--- config.mk ---
export PLATFORM = ihp-sg13g2
export DESIGN_NAME = dds_gen
export DESIGN_NICKNAME = d
export VERILOG_FILES = /design/src/rtl/dds_gen.sv
export SDC_FILE = /design/constraint.sdc
export NUM_CORES = 1
export LEC_CHECK = 0
export CAP_MARGIN = 20
export CORE_AREA = 20 20 234 237
export DETAILED_ROUTE_END_ITERATION = 8
export DIE_AREA = 0 0 254 257
export DONT_BUFFER_PORTS = 1
export PLACE_DENSITY = 0.81
export SLEW_MARGIN = 30
export SYNTH_ARGS = -nofsm -noshare
export SYNTH_HDL_FRONTEND = slang
export SYNTH_SLANG_ARGS = --single-unit
export TNS_END_PERCENT = 20
--- constraint.sdc ---
create_clock -name clk -period 2.45 [get_ports clk]
set_input_delay 0.245 -clock clk [delete_from_list [all_inputs] [get_ports clk]]
set_output_delay 0.245 -clock clk [all_outputs]
set_load 0.01 [all_outputs]
--- src/rtl/dds_gen.sv ---
// rtl/dds_gen.sv - parametrised pipelined direct digital synthesiser with load handshake
module dds_gen #(
    parameter int ACC_W  = 32,
    parameter int LUT_AW = 8,
    parameter int OUT_W  = 8
) (
    input  logic              clk,
    input  logic              rst_n,
    input  logic              en,
    input  logic [ACC_W-1:0]  ftw,
    input  logic [ACC_W-1:0]  pofs,
    input  logic [1:0]        mode,
    input  logic [8:0]        amp,
    input  logic              sync_wrap,
    input  logic              ld_valid,
    output logic              ld_ready,
    input  logic              phase_clr,
    output logic [LUT_AW-1:0] lut_addr,
    input  logic [OUT_W-1:0]  lut_data,
    output logic [OUT_W-1:0]  out,
    output logic              out_valid,
    output logic              wrap
);

    typedef enum logic [1:0] {
        MODE_SINE   = 2'd0,
        MODE_SQUARE = 2'd1,
        MODE_SAW    = 2'd2,
        MODE_TRI    = 2'd3
    } mode_t;

    localparam logic [OUT_W-1:0] MID = {1'b1, {(OUT_W-1){1'b0}}};
    localparam int PW = OUT_W + 11;

    logic [ACC_W-1:0] acc;
    logic [ACC_W-1:0] ftw_a, pofs_a, ftw_s, pofs_s;
    mode_t            mode_a, mode_s, m1;
    logic             pending;
    logic [ACC_W-1:0] p1;
    logic [OUT_W-1:0] w2, w2_next, tri_t;
    logic             v1, v2;

    logic [ACC_W:0]   acc_sum;
    logic             carry, accept, commit;

    logic [8:0]            amp_sat;
    logic signed [OUT_W:0] dev;
    logic signed [PW-1:0]  prod, scaled;
    logic [OUT_W-1:0]      out_next;

    assign ld_ready = !pending;
    assign accept   = ld_valid && ld_ready;
    assign acc_sum  = {1'b0, acc} + {1'b0, ftw_a};
    assign carry    = en && acc_sum[ACC_W];
    // A zero word never wraps, so it must release a pending bundle on its own
    assign commit   = pending && (phase_clr || (ftw_a == '0) || carry);

    always_ff @(posedge clk or negedge rst_n) begin
        if (!rst_n) begin
            ftw_a  <= '0;
            pofs_a <= '0;
            mode_a <= MODE_SINE;
        end else if (accept && !sync_wrap) begin
            ftw_a  <= ftw;
            pofs_a <= pofs;
            mode_a <= mode_t'(mode);
        end else if (commit) begin
            ftw_a  <= ftw_s;
            pofs_a <= pofs_s;
            mode_a <= mode_s;
        end
    end

    always_ff @(posedge clk or negedge rst_n) begin
        if (!rst_n) begin
            ftw_s   <= '0;
            pofs_s  <= '0;
            mode_s  <= MODE_SINE;
            pending <= 1'b0;
        end else if (accept && sync_wrap) begin
            ftw_s   <= ftw;
            pofs_s  <= pofs;
            mode_s  <= mode_t'(mode);
            pending <= 1'b1;
        end else if (commit) begin
            pending <= 1'b0;
        end
    end

    always_ff @(posedge clk or negedge rst_n) begin
        if (!rst_n) begin
            acc  <= '0;
            wrap <= 1'b0;
        end else if (phase_clr) begin
            acc  <= '0;
            wrap <= 1'b0;
        end else if (en) begin
            acc  <= acc_sum[ACC_W-1:0];
            wrap <= acc_sum[ACC_W];
        end else begin
            wrap <= 1'b0;
        end
    end

    // Stage 1: offset phase and the mode that travels with it
    always_ff @(posedge clk or negedge rst_n) begin
        if (!rst_n) begin
            p1 <= '0;
            m1 <= MODE_SINE;
            v1 <= 1'b0;
        end else begin
            p1 <= acc + pofs_a;
            m1 <= mode_a;
            v1 <= en;
        end
    end

    assign lut_addr = p1[ACC_W-1 -: LUT_AW];

    always_comb begin
        tri_t   = p1[ACC_W-2 -: OUT_W];
        w2_next = '0;
        case (m1)
            MODE_SINE:   w2_next = lut_data;
            MODE_SQUARE: w2_next = p1[ACC_W-1] ? {OUT_W{1'b1}} : {OUT_W{1'b0}};
            MODE_SAW:    w2_next = p1[ACC_W-1 -: OUT_W];
            MODE_TRI:    w2_next = p1[ACC_W-1] ? ~tri_t : tri_t;
            default:     w2_next = '0;
        endcase
    end

    always_ff @(posedge clk or negedge rst_n) begin
        if (!rst_n) begin
            w2 <= '0;
            v2 <= 1'b0;
        end else begin
            w2 <= w2_next;
            v2 <= v1;
        end
    end

    // Stage 3: scale the deviation from mid-scale; arithmetic shift floors toward -inf
    assign amp_sat  = (amp > 9'd256) ? 9'd256 : amp;
    assign dev      = $signed({1'b0, w2}) - $signed({1'b0, MID});
    assign prod     = PW'(dev) * PW'($signed({1'b0, amp_sat}));
    assign scaled   = prod >>> 8;
    assign out_next = MID + scaled[OUT_W-1:0];

    always_ff @(posedge clk or negedge rst_n) begin
        if (!rst_n) begin
            out       <= '0;
            out_valid <= 1'b0;
        end else begin
            out       <= v2 ? out_next : '0;
            out_valid <= v2;
        end
    end

endmodule

Word level (Yosys, flattened, before mapping)
Index checks and enable logic that the tools add are counted.
- register bits after elaboration: 219
- logic and storage cells: 57
- $add $sub $neg: 4
- multipliers: 1
- magnitude comparators: 1
- eq/ne operators: 3
- multiplexer cells: 17
- bitwise gates (word level): 1
- reductions and logical operators: 14
- operator list (kind ; number):
    $mux 32 ; 6
    $add 32x32->33 ; 1
    $add 32x32->32 ; 1
    $logic_not 32->1 ; 1
    $pmux 8 s4 ; 1
    $mux 8 ; 3
    $mul 9x10->16 ; 1
    $gt 9x9->1 const B ; 1
    $mux 9 ; 1
    $sub 8x8->9 const B ; 1
    $add 8x8->8 const A ; 1
    $not 8->8 ; 1
    $reduce_bool 2->1 ; 3
    $logic_and 1x1->1 ; 5
    $eq 2x2->1 const B ; 2
    $mux 1 ; 4
    $mux 2 ; 2
    $eq 2x1->1 const B ; 1
    $logic_not 1->1 ; 2
    $logic_not 2->1 ; 1
    $logic_or 1x1->1 ; 2

Longest topological paths before layout
Gate-level depths: netlist of run 1.
- depth after elaboration: 6
- gate-level depth with buffers: 22

Least setup slack after synthesis of run 1
No wires, ideal clock.
- path kind: in2reg
- start: input port amp[2]
- end: register out[4]
- arrival time: 2453 ps
- setup slack: -123 ps
- stages on the path: 18
- cells stage by stage: buf_8 -> nand2_1 -> xnor2_1 -> mux2_1 -> buf_4 -> xnor2_1 -> xnor2_1 -> mux2_1 -> or4_1 -> buf_4 -> or3_1 -> and3_2 -> nor3_2 -> a221oi_1 -> o21ai_1 -> nand3b_1 -> xnor2_1 -> nor2_2
- longest elaborated chain between the ends: 5
- ends and longest elaborated chain (element ; line ; RTL):
    start: declaration ; 13 ; input logic [8:0] amp,
    $gt 9x9->1 ; 143 ; assign amp_sat = (amp > 9'd256) ? 9'd256 : amp;
    $mux 9 (*) ; 143 ;
    $mul 9x10->16 (*) ; 145 ; assign prod = PW'(dev) * PW'($signed({1'b0, amp_sat}));
    $add 8x8->8 (*) ; 147 ; assign out_next = MID + scaled[OUT_W-1:0];
    $mux 8 (*) ; 154 ; out <= v2 ? out_next : '0;
    end signal: assignment ; 154 ;
    end: declaration ; 20 ; output logic [OUT_W-1:0] out,
Every way passes the cells marked *; elsewhere a longest branch is shown, timed or not.
A chain may end at the register's enable or synchronous reset.

Worst setup path in the final report of run 1
- start: register ftw_a[22]
- end: register pofs_a[13]
- longest elaborated chain between the ends: 5
- ends and longest elaborated chain (element ; line ; RTL):
    start: declaration ; 36 ; logic [ACC_W-1:0] ftw_a, pofs_a, ftw_s, pofs_s;
    start signal: assignment ; 64 ; ftw_a <= ftw;
    start signal: assignment ; 68 ; ftw_a <= ftw_s;
    $add 32x32->33 / $logic_not 32->1 (equally long branches) ; 53, 56 ;
    $logic_and 1x1->1 / $logic_or 1x1->1 (equally long branches) ; 54, 56 ;
    $logic_or 1x1->1 (*) ; 56 ; assign commit = pending && (phase_clr || (ftw_a == '0) || carry);
    $logic_and 1x1->1 (*) ; 56 ;
    $reduce_bool 2->1 (no source line) (*) ; -- ;
    end signal: assignment ; 65 ; pofs_a <= pofs;
    end signal: assignment ; 69 ; pofs_a <= pofs_s;
    end: declaration ; 36 ;
Marked as above.

==> results of run 1 <==
==> state kept, by name, summed over array words and instances (netlist names) <==
signal / count
mode_a: 2
out: 8
pofs_a: 32
ftw_s: 32
acc: 32
out_valid: 1
m1: 2
pofs_s: 32
v1: 1
ftw_a: 32
p1: 9
pending: 1
wrap: 1
mode_s: 2
w2: 8
v2: 1
==> per-layer routing <==
layer	vias up	GRT usage (%)	wire, µm
Metal5	-	0	55
Metal4	8	0.665	3680
Metal3	636	14.7	21000
Metal2	5894	28.4	28300
Metal1	6244	-	-
==> cell families after synthesis <==
kind of cell	share of synthesized area (%)
muxes	15.1
xor gates and xnor gates	9.68
and+or+nand+nor	18.2
AOI/OAI and AO/OA	10.7
buffers and inverters	9.71
DFF	36.6
==> cells in the final DEF (no fill, tap or decap), types with 11 or more instances in the layout <==
cell | synthesis | layout
and2_1 | 48 | 48
xnor2_1 | 103 | 103
nand2_2 | 9 | 11
a21oi_1 | 78 | 76
buf_1 | 118 | 257
nand3b_1 | 18 | 18
inv_1 | 58 | 62
nand3_1 | 31 | 31
dfrbpq_2 | 0 | 15
nor2b_1 | 11 | 11
nor2_1 | 137 | 135
nor4_1 | 19 | 15
nand2b_1 | 21 | 21
a21o_1 | 27 | 27
dlygate4sd3_1 | 0 | 77
buf_16 | 5 | 17
xor2_1 | 72 | 72
buf_2 | 18 | 31
or2_1 | 28 | 28
mux2_1 | 216 | 216
nand2_1 | 150 | 148
nand4_1 | 15 | 15
nor3_1 | 30 | 28
and3_1 | 12 | 12
o21ai_1 | 120 | 120
dfrbpq_1 | 196 | 181
a22oi_1 | 14 | 14
buf_8 | 27 | 52
a221oi_1 | 31 | 31
==> area by class of cell <==
cell class / instances / area share (%)
clock buffer: 49 / 5.09
clock inverter: 4 / 0.0736
inverter: 58 / 1.07
multi-input combinational: 1219 / 47.9
sequential: 196 / 32.6
timing repair buffer: 387 / 13.3
==> what timing repair did <==
| action | 4_1_cts | 5_1_grt |
|---|---|---|
| endpoints found under the hold margin | 99 | 1 |
| cloned | 0 | 0 |
| setup buffers | 38 | 15 |
| hold buffers | 76 | 1 |
| pin swaps | 29 | 25 |
| setup endpoints to repair | 66 | 86 |
| gates resized for setup | 31 | 31 |
==> path summary, 6_finish.rpt <==
path                                       start                      to  slack, ns  depth (start not counted)
max                        ftw_a[22]$_DFFE_PN0P_  pofs_a[13]$_DFFE_PN0P_      -0.20                         17
min                                        rst_n   ftw_s[11]$_DFFE_PN0P_      0.002                          0
max reg2reg                ftw_a[22]$_DFFE_PN0P_  pofs_a[13]$_DFFE_PN0P_      -0.20                         17
min reg2reg                         v1$_DFF_PN0_            v2$_DFF_PN0_       0.20                          0
max in group asynchronous                  rst_n         w2[5]$_DFF_PN0_       2.26                          0
min in group clk                              en      acc[1]$_DFFE_PN0P_       0.05                          3
==> worst max-delay path, cell delays in order (launching register included) <==
cell,delay (ns)
dfrbpq_1,0.21
a21o_1,0.14
a221oi_1,0.14
a221oi_1,0.09
nand3b_1,0.17
nor4_1,0.24
nor4_2,0.08
o21ai_1,0.07
or2_1,0.12
a22oi_1,0.11
o21ai_1,0.16
a21oi_1,0.10
o21ai_1,0.12
nand3b_1,0.17
a21oi_2,0.20
buf_8,0.15
buf_4,0.11
mux2_1,0.16
==> power groups by stage <==
stage / registers (mW) / clock network [mW] / logic, mW
finish: 7.02 / 2.97 / 8.47
global route: 7.16 / 3.13 / 9.27
CTS: 6.99 / 2.99 / 8.15
detailed placement: 6.99 / 0 / 7.64
global placement: 6.94 / 0 / 7.31
floorplan: 6.38 / 0 / 6.58
==> through the flow <==
step / instance area [µm²] / setup TNS [ns]
after floorplan: 26200 / -0.242
after global placement: 26100 / -0.128
after detailed placement: 26100 / -3.31
after CTS: 29300 / -1.32
after global routing: 29600 / -23.62
final: 29600 / -11.14
==> reports/metrics.yaml, run 1 <==
run_status:
  outcome: "complete, but fails checks"
  violations: "max-fanout violations, negative setup slack"
power_and_ir_drop:
  finalPower_mw: 18.5
  p_sw_share_pct: 33.3
  pwr-share-seq_pct: 38.0
  p_comb_share_pct: 45.9
  ir_worst_vdd_v: 0.0249
  leakage_nw: 1220
  p_clk_share_pct: 16.1
  powerDensity_nw_per_um2: 624
  p_switching_mw: 6.14
  internal_power_mw: 12.3
clock_network:
  cts_buffers: 49
  clk_path_buf_depth: 3
  cts-root-buf: "buf_8"
  clk_latency_ns: 0.38
  clkSlewWorstSetupHoldPaths_ns: 0.03
  cts_tree: "built"
  cts_max_level: 5
  cts.sinks: 196
global_routing:
  grt_pass1_wl_mm: 83.0
  overflow: 0
  track_usage_pct: 10.5
  grt_max_degree: 197
  grt_pass1_vias: 12300
  antenna_found_initial: 0
drt:
  antenna_left: 0
  drc: 0
  drt_iter0_markers: 936
  first_pass_iters: 5
  wl_per_cell_um: 27.8
  viasPerCell: 6.68
  routed_wl_mm: 53.1
  route.vias.total: 12800
timing:
  max_slew_margin_pct: 79.0
  drv_fanout: 1
  hold_viol: 0
  layout_worst_path_cycle_share_pct: 108
  clock_skew_ns: 0.0132
  setup_viol_count_final: 75
  whs_ns: 0.00231
  drv_slew: 0
  tightest_slew_ns: 0.526
  fmax_mhz: 377
  rsz0062_at_grt: "true"
  fin_crit_ns: 2.65
  fin_ws_ns: -0.200
logic_synthesis:
  yosysMostFrequentCell: "mux2_1"
  synth_ff_type: "dfrbpq_1"
  yosys-top-cells-count: "mux2_1, dfrbpq_1, nand2_1"
  synth.distinct_cells: 38
  synth_top_area_share_pct: 36.6
  avgSynthCellArea_um2: 15.8
  synth_top_area_cell: "dfrbpq_1"
  synth_seq_area_share_pct: 36.6
  ys_ff_latch: 196
  postSynthCellCount: 1665
  yosys-top-cells-area: "dfrbpq_1, mux2_1, xnor2_1"
  syn_area_um2: 26200
  syn_nets: 1754
  synth_warnings: 1
die:
  start_util_pct: 58.0
  ios: 108
  dieArea_um2: 65300
  fp.dieH_um: 257
  die_x_um: 254
  tap-cell-count: 0
  coreArea_um2: 45200
  row_count: 56
setup_path:
  path_max_fanout: 6
  cp_data_required_time_ns: 2.70
  endpoint_kind: "flip-flop"
  crit_path_start_kind: "flip-flop"
  worstPathArrival_ns: 2.90
  critPathKind: "reg -> reg"
layout:
  fillers: 2071
  utilization_pct: 65.4
  stdcell_count: 1913
  diodes: 0
  multi_input_area_um2: 14200
  num-nets-final: 2000
  area_growth_syn_to_layout_pct: 12.7
  drive_gt1_share_pct: 7.95
  seq_area_um2: 9630
placed_design:
  portBuffers: 0
  place.gp.congestion: 0.510
  dp_hpwl_mm: 35.5
  post-place-cells: 1734
  pre_cts_ws_ns: -0.108
job:
  max_cap_violations: 0
hold_path:
  hold_class: "in -> async"
No activity file was read; power rests on OpenSTA's default activity.
==> run 2: changes to the inputs <==
--- a/config.mk
+++ b/config.mk
@@ -6,9 +6,9 @@
 export NUM_CORES = 1
 export LEC_CHECK = 0
 export CAP_MARGIN = 20
-export CORE_AREA = 20 20 234 237
+export CORE_AREA = 35 35 249 252
 export DETAILED_ROUTE_END_ITERATION = 8
-export DIE_AREA = 0 0 254 257
+export DIE_AREA = 0 0 284 287
 export DONT_BUFFER_PORTS = 1
 export PLACE_DENSITY = 0.81
 export SLEW_MARGIN = 30
==> reports/metrics.yaml, run 2 (synthesis gave the netlist of run 1 again) <==
timing:
  fin_ws_ns: -0.296  # was -0.200 ns
  layout_worst_path_cycle_share_pct: 112  # was 108%
  tns_ns: -18.16  # was -11.14 ns
  drv_fanout: 1  # unchanged
  clock_skew_ns: 0.0194  # was 0.0132 ns
  tightest_slew_ns: 0.310  # was 0.526 ns
  max_slew_margin_pct: 87.6  # was 79.0%
  setup_viol_count_final: 79  # was 75
  fmax_mhz: 364  # was 377 MHz
  hold_viol: 0  # unchanged
  fin_crit_ns: 2.75  # was 2.65 ns
  rsz0062_at_grt: "true"  # unchanged
  drv_slew: 0  # unchanged
drt:
  route.vias.total: 12500  # was 12,800
  viasPerCell: 6.57  # was 6.68
  drt_iter0_markers: 768  # was 936
  routed_wl_mm: 55.2  # was 53.1 mm
  drc: 0  # unchanged
  antenna_left: 0  # unchanged
  wl_metal3_mm: 22.5  # was 21.0 mm
  metal4_wirelength_mm: 3.48  # was 3.68 mm
  metal2Wirelength_mm: 29.2  # was 28.3 mm
  first_pass_iters: 5  # unchanged
  wl_per_cell_um: 28.9  # was 27.8 µm
setup_path:
  path_max_fanout: 8  # was 6
  slowest_stage: "dfrbpq_2"  # was nor4_1
  critPathKind: "reg -> reg"  # unchanged
  path_buf_inv: 3  # was 2
  worstPathArrival_ns: 3.01  # was 2.90 ns
  crit_path_start_kind: "flip-flop"  # unchanged
  endpoint_kind: "flip-flop"  # unchanged
  cp_data_required_time_ns: 2.71  # was 2.70 ns
  path_cells: "a21o_1 -> a221oi_1 -> buf_1 -> nor4_2 -> o21ai_1 -> a22oi_1 -> a21o_2 -> o21ai_1 -> or2_1 -> a22oi_1 -> o21ai_1 -> a21oi_1 -> o21ai_1 -> nand3b_1 -> a21oi_2 -> buf_8 -> buf_4 -> mux2_1"  # was a21o_1 -> a221oi_1 -> a221oi_1 -> nand3b_1 -> nor4_1 -> nor4_2 -> o21ai_1 -> or2_1 -> a22oi_1 -> o21ai_1 -> a21oi_1 -> o21ai_1 -> nand3b_1 -> a21oi_2 -> buf_8 -> buf_4 -> mux2_1
  crit_path_max_incr_delay_ns: 0.19  # was 0.24 ns
  path_common_cell: "o21ai_1"  # unchanged
  cp_top_family: "compound AO/OA/AOI/OAI gates"  # unchanged
die:
  row_count: 56  # unchanged
  coreArea_um2: 45200  # unchanged
  ios: 108  # unchanged
  tap-cell-count: 0  # unchanged
  fp.dieH_um: 287  # was 257 µm
  dieArea_um2: 81500  # was 65,300 µm²
  start_util_pct: 58.0  # unchanged
  die_x_um: 284  # was 254 µm
clock_network:
  clk_path_buf_depth: 3  # unchanged
  clk_latency_ns: 0.38  # about the same
  cts.sinks: 196  # unchanged
  clkSlewWorstSetupHoldPaths_ns: 0.03  # about the same
  cts_tree: "built"  # unchanged
  cts_max_level: 5  # unchanged
  cts-root-buf: "buf_8"  # unchanged
  cts_buffers: 49  # unchanged
layout:
  drive_gt1_share_pct: 8.54  # was 7.95%
  layout_common_cells: "buf_1, mux2_1, dfrbpq_1"  # unchanged
  num-nets-final: 1996  # was 2,000
  area_growth_syn_to_layout_pct: 13.4  # was 12.7%
  final_common_cell: "buf_1"  # unchanged
  diodes: 0  # unchanged
  fillers: 2131  # was 2,071
placed_design:
  place.gp.congestion: 0.510  # about the same
  pre_cts_ws_ns: -0.115  # was -0.108 ns
  dp_hpwl_mm: 37.2  # was 35.5 mm
  portBuffers: 0  # unchanged
global_routing:
  grt_pass1_wl_mm: 83.1  # was 83.0 mm
  track_usage_pct: 8.47  # was 10.5%
  overflow: 0  # unchanged
  antenna_found_initial: 0  # unchanged
  grt_max_degree: 197  # unchanged
  grt_pass1_vias: 12100  # was 12,300
hold_path:
  hold_class: "in -> async"  # unchanged
power_and_ir_drop:
  ir_worst_vdd_v: 0.0185  # was 0.0249 V
  leakage_nw: 1200  # was 1220 nW
  powerDensity_nw_per_um2: 626  # was 624 nW/µm²
run_status:
  outcome: "complete, but fails checks"  # unchanged
  violations: "max-fanout violations, negative setup slack"  # unchanged
job:
  max_cap_violations: 0  # unchanged
## run 2: cell types whose count changed in the layout (fill, tap and decap cells not counted), moves of 5 or more
cell	change
buf_1	-17
dfrbpq_1	+5
dfrbpq_2	-5
dlygate4sd3_1	+12
nor2_1	-6
nor2_2	+6
## run 2: metal layers
layer	part of all wire, %	GRT usage, %	vias to the layer above
Metal4	6.3	0.430	4
Metal5	0.022	0	-
Metal3	41	12.4	498
Metal1	-	-	6238
Metal2	53	22.1	5804
## run 2: what timing repair did
item                       in CTS  in global routing
setup buffers                  41                 27
pin swaps                      33                 46
hold endpoints to repair       97                  8
resized for setup              26                 43
hold buffers                   89                  1
setup endpoints to repair      69                 94
## run 2: final cells by class
class                      instances  area, µm²  share of cell area [%]
timing repair buffer             383       4020                    13.5
clock inverter                     4       21.8                  0.0732
sequential                       196       9620                    32.3
clock buffer                      49       1500                    5.06
inverter                          58        316                    1.06
multi-input combinational       1219      14300                    48.0
## run 2: worst register-to-register path: stages, from the launching register on
cell and delay [ns]:
dfrbpq_2 0.19, a21o_1 0.13, a221oi_1 0.19, buf_1 0.12, nor4_2 0.05, o21ai_1 0.12
a22oi_1 0.12, a21o_2 0.17, o21ai_1 0.10, or2_1 0.11, a22oi_1 0.12, o21ai_1 0.16
a21oi_1 0.11, o21ai_1 0.17, nand3b_1 0.19, a21oi_2 0.17, buf_8 0.15, buf_4 0.12
mux2_1 0.16
## run 2: path summary, 6_finish.rpt
| check | start | slack, ns | cells after the start | end |
|---|---|---|---|---|
| max | ftw_a[1]$_DFFE_PN0P_ | -0.30 | 18 | pofs_a[15]$_DFFE_PN0P_ |
| min | rst_n | 0.002 | 0 | ftw_s[10]$_DFFE_PN0P_ |
| max reg2reg | ftw_a[1]$_DFFE_PN0P_ | -0.30 | 18 | pofs_a[15]$_DFFE_PN0P_ |
| min reg2reg | v1$_DFF_PN0_ | 0.19 | 0 | v2$_DFF_PN0_ |
| max in group asynchronous | rst_n | 2.21 | 0 | w2[3]$_DFF_PN0_ |
| min in group clk | ftw[2] | 0.02 | 1 | ftw_s[2]$_DFFE_PN0P_ |
## run 2: power by group
| group | switching (mW) | internal (mW) |
|---|---|---|
| clock | 1.04 | 1.94 |
| combinational | 4.24 | 4.38 |
| sequential | 0.917 | 6.12 |
## run 2: through the flow
| stage | total power [mW] | std cells | utilization [%] | area, µm² | hold slack (ns) |
|---|---|---|---|---|---|
| 2_1_floorplan | 13.0 | 1665 | - | 26200 | 0.184 |
| 3_3_place_gp | 14.3 | 1711 | 57.5 | 26000 | 0.184 |
| 3_5_place_dp | 14.6 | 1711 | 57.5 | 26000 | 0.184 |
| 4_1_cts | 18.2 | 1894 | 65.0 | 29400 | -0.0572 |
| 5_1_grt | 19.7 | 1909 | 65.8 | 29800 | 0.00509 |
| 6_report | 18.6 | 1909 | 65.8 | 29800 | 0.00235 |
==> run 3: changes to the inputs <==
--- a/config.mk
+++ b/config.mk
@@ -6,12 +6,11 @@
 export NUM_CORES = 1
 export LEC_CHECK = 0
 export CAP_MARGIN = 20
-export CORE_AREA = 35 35 249 252
+export CORE_AREA = 35 35 246 249
 export DETAILED_ROUTE_END_ITERATION = 8
-export DIE_AREA = 0 0 284 287
+export DIE_AREA = 0 0 281 284
 export DONT_BUFFER_PORTS = 1
-export PLACE_DENSITY = 0.81
-export SLEW_MARGIN = 30
+export PLACE_DENSITY = 0.8
 export SYNTH_ARGS = -nofsm -noshare
 export SYNTH_HDL_FRONTEND = slang
 export SYNTH_SLANG_ARGS = --single-unit
==> constraint.sdc (replaced) <==
create_clock -name clk -period 2.65 [get_ports clk]
set_input_delay 0.265 -clock clk [delete_from_list [all_inputs] [get_ports clk]]
set_output_delay 0.265 -clock clk [all_outputs]
set_load 0.01 [all_outputs]
==> reports/metrics.yaml, run 3 (synthesis gave the netlist of run 1 again) <==
die:
  die_x_um: 281  # was 284 µm
  fp.dieH_um: 284  # was 287 µm
  tap-cell-count: 0  # unchanged
  dieArea_um2: 79800  # was 81,500 µm²
  coreArea_um2: 43800  # was 45,200 µm²
  row_count: 55  # was 56
  ios: 108  # unchanged
  start_util_pct: 59.9  # was 58.0%
global_routing:
  grt_pass1_vias: 11200  # was 12,100
  overflow: 0  # unchanged
  antenna_found_initial: 0  # unchanged
  grt_pass1_wl_mm: 76.0  # was 83.1 mm
  grt_max_degree: 197  # unchanged
  track_usage_pct: 7.83  # was 8.47%
power_and_ir_drop:
  p_sw_share_pct: 33.0  # was 33.2%
  ir_worst_vdd_v: 0.0182  # was 0.0185 V
  p_clk_share_pct: 16.9  # was 16.0%
  leakage_nw: 1190  # was 1200 nW
  pwr-share-seq_pct: 40.0  # was 37.8%
  internal_power_mw: 10.9  # was 12.4 mW
  powerDensity_nw_per_um2: 577  # was 626 nW/µm²
  p_switching_mw: 5.38  # was 6.19 mW
  p_comb_share_pct: 43.1  # was 46.2%
timing:
  fin_crit_ns: 2.73  # was 2.75 ns
  clock_skew_ns: 0.0184  # was 0.0194 ns
  fin_ws_ns: -0.0767  # was -0.296 ns
  max_slew_margin_pct: 72.8  # was 87.6%
  rsz0062_at_grt: "true"  # unchanged
  drv_slew: 0  # unchanged
  hold_viol: 0  # unchanged
  tightest_slew_ns: 0.681  # was 0.310 ns
  drv_fanout: 1  # unchanged
  fmax_mhz: 367  # was 364 MHz
  layout_worst_path_cycle_share_pct: 103  # was 112%
  setup_viol_count_final: 50  # was 79
  tns_ns: -1.66  # was -18.16 ns
setup_path:
  cp_data_required_time_ns: 2.91  # was 2.71 ns
  endpoint_kind: "flip-flop"  # unchanged
  critPathKind: "reg -> reg"  # unchanged
  crit_path_start_kind: "flip-flop"  # unchanged
  worstPathArrival_ns: 2.99  # was 3.01 ns
  path_cells: "buf_1 -> xor2_1 -> and3_1 -> nand4_1 -> nand3b_1 -> a221oi_1 -> nor4_1 -> o21ai_1 -> or2_1 -> a22oi_1 -> buf_1 -> nand2_1 -> a21oi_1 -> o21ai_1 -> nand3b_1 -> a21oi_2 -> buf_8 -> buf_8 -> buf_16 -> mux2_1"  # was a21o_1 -> a221oi_1 -> buf_1 -> nor4_2 -> o21ai_1 -> a22oi_1 -> a21o_2 -> o21ai_1 -> or2_1 -> a22oi_1 -> o21ai_1 -> a21oi_1 -> o21ai_1 -> nand3b_1 -> a21oi_2 -> buf_8 -> buf_4 -> mux2_1
  path_buf_inv: 5  # was 3
  cp_top_family: "simple AND/OR/NAND/NOR gates"  # was compound AO/OA/AOI/OAI gates
  slowest_stage: "nor4_1"  # was dfrbpq_2
  reg2reg_slack_ns: -0.08  # was -0.30 ns
  crit_path_max_incr_delay_ns: 0.26  # was 0.19 ns
  path_max_fanout: 8  # unchanged
drt:
  antenna_left: 0  # unchanged
  first_pass_iters: 5  # unchanged
  wl_per_cell_um: 29.3  # was 28.9 µm
  viasPerCell: 6.72  # was 6.57
  drc: 0  # unchanged
  routed_wl_mm: 51.5  # was 55.2 mm
  route.vias.total: 11800  # was 12,500
  drt_iter0_markers: 736  # was 768
clock_network:
  clk_path_buf_depth: 3  # unchanged
  clk_latency_ns: 0.38  # about the same
  cts_buffers: 49  # unchanged
  cts-root-buf: "buf_8"  # unchanged
  cts_tree: "built"  # unchanged
  clkSlewWorstSetupHoldPaths_ns: 0.03  # about the same
  cts_max_level: 5  # unchanged
  cts.sinks: 196  # unchanged
placed_design:
  dp_hpwl_mm: 35.4  # was 37.2 mm
  portBuffers: 0  # unchanged
  place.gp.congestion: 0.514  # was 0.510
  post-place-cells: 1596  # was 1,711
job:
  max_cap_violations: 0  # unchanged
layout:
  area_growth_syn_to_layout_pct: 7.66  # was 13.4%
  drive_gt1_share_pct: 7.95  # was 8.54%
  layout_common_cells: "mux2_1, dfrbpq_1, nand2_1"  # was buf_1, mux2_1, dfrbpq_1
  stdcell_count: 1761  # was 1,909
  fillers: 2063  # was 2,131
  final_common_cell: "mux2_1"  # was buf_1
  diodes: 0  # unchanged
  num-nets-final: 1848  # was 1,996
  utilization_pct: 64.5  # was 65.8%
run_status:
  outcome: "complete, but fails checks"  # unchanged
  violations: "max-fanout violations, negative setup slack"  # unchanged
hold_path:
  hold_class: "in -> async"  # unchanged
run 3: power by group through the flow:
stage / combinational, mW / sequential, mW / clock [mW]
4_1_cts: 6.44 / 6.50 / 2.76
6_report: 7.02 / 6.53 / 2.76
5_1_grt: 7.67 / 6.66 / 2.90
3_3_place_gp: 6.13 / 6.48 / 0
3_5_place_dp: 6.35 / 6.52 / 0
2_1_floorplan: 6.09 / 5.90 / 0
run 3: worst register-to-register path, stage delays in order (launching register included):
cell and delay [ns]:
dfrbpq_1 0.21, buf_1 0.13, xor2_1 0.14, and3_1 0.16
nand4_1 0.17, nand3b_1 0.09, a221oi_1 0.05, nor4_1 0.26
o21ai_1 0.13, or2_1 0.15, a22oi_1 0.11, buf_1 0.10
nand2_1 0.07, a21oi_1 0.09, o21ai_1 0.11, nand3b_1 0.10
a21oi_2 0.13, buf_8 0.13, buf_8 0.08, buf_16 0.07
mux2_1 0.14
run 3: cell type report:
cell class	count	area (µm²)	area share (%)
inverters	58	316	1.12
multi-input cells	1219	14200	50.2
flip-flops and latches	196	9620	34.0
clock inverters	4	21.8	0.0771
repair buffers	235	2610	9.22
clock buffers	49	1500	5.32
run 3: per-layer routing:
layer   share of wire [%]  routed length (µm)  GRT usage (%)
Metal2                 53               27300           19.8
Metal3                 42               21700           12.1
Metal4                5.0                2560          0.191
Metal5              0.054                  28              0
run 3: final timing paths:
path,from,to,depth (start not counted)
setup / recovery,ftw_a[22]$_DFFE_PN0P_,pofs_a[27]$_DFFE_PN0P_,20
hold / removal,rst_n,ftw_s[10]$_DFFE_PN0P_,0
setup reg to reg,ftw_a[22]$_DFFE_PN0P_,pofs_a[27]$_DFFE_PN0P_,20
hold reg to reg,v1$_DFF_PN0_,v2$_DFF_PN0_,0
max in group asynchronous,rst_n,m1[1]$_DFF_PN0_,0
min in group clk,pofs[2],pofs_s[2]$_DFFE_PN0P_,1
run 3: stage by stage:
stage | hold slack [ns] | total power, mW | cell area (µm²) | worst slack [ns]
floorplan | 0.184 | 12.0 | 26200 | 0.0574
global placement | 0.184 | 12.6 | 25000 | 0.0864
detailed placement | 0.184 | 12.9 | 25000 | -0.0104
CTS | 0.000274 | 15.7 | 27300 | 0.00956
global route | -0.000728 | 17.2 | 28300 | -0.167
finish | 0.0263 | 16.3 | 28300 | -0.0767
run 3: repair_timing:
action                                 4_1_cts  5_1_grt
endpoints found under the hold margin       75       12
setup buffers                                0       52
hold buffers                                43       12
resized for setup                            0       64
setup endpoints to repair                    1       74
pin swaps                                    1       64
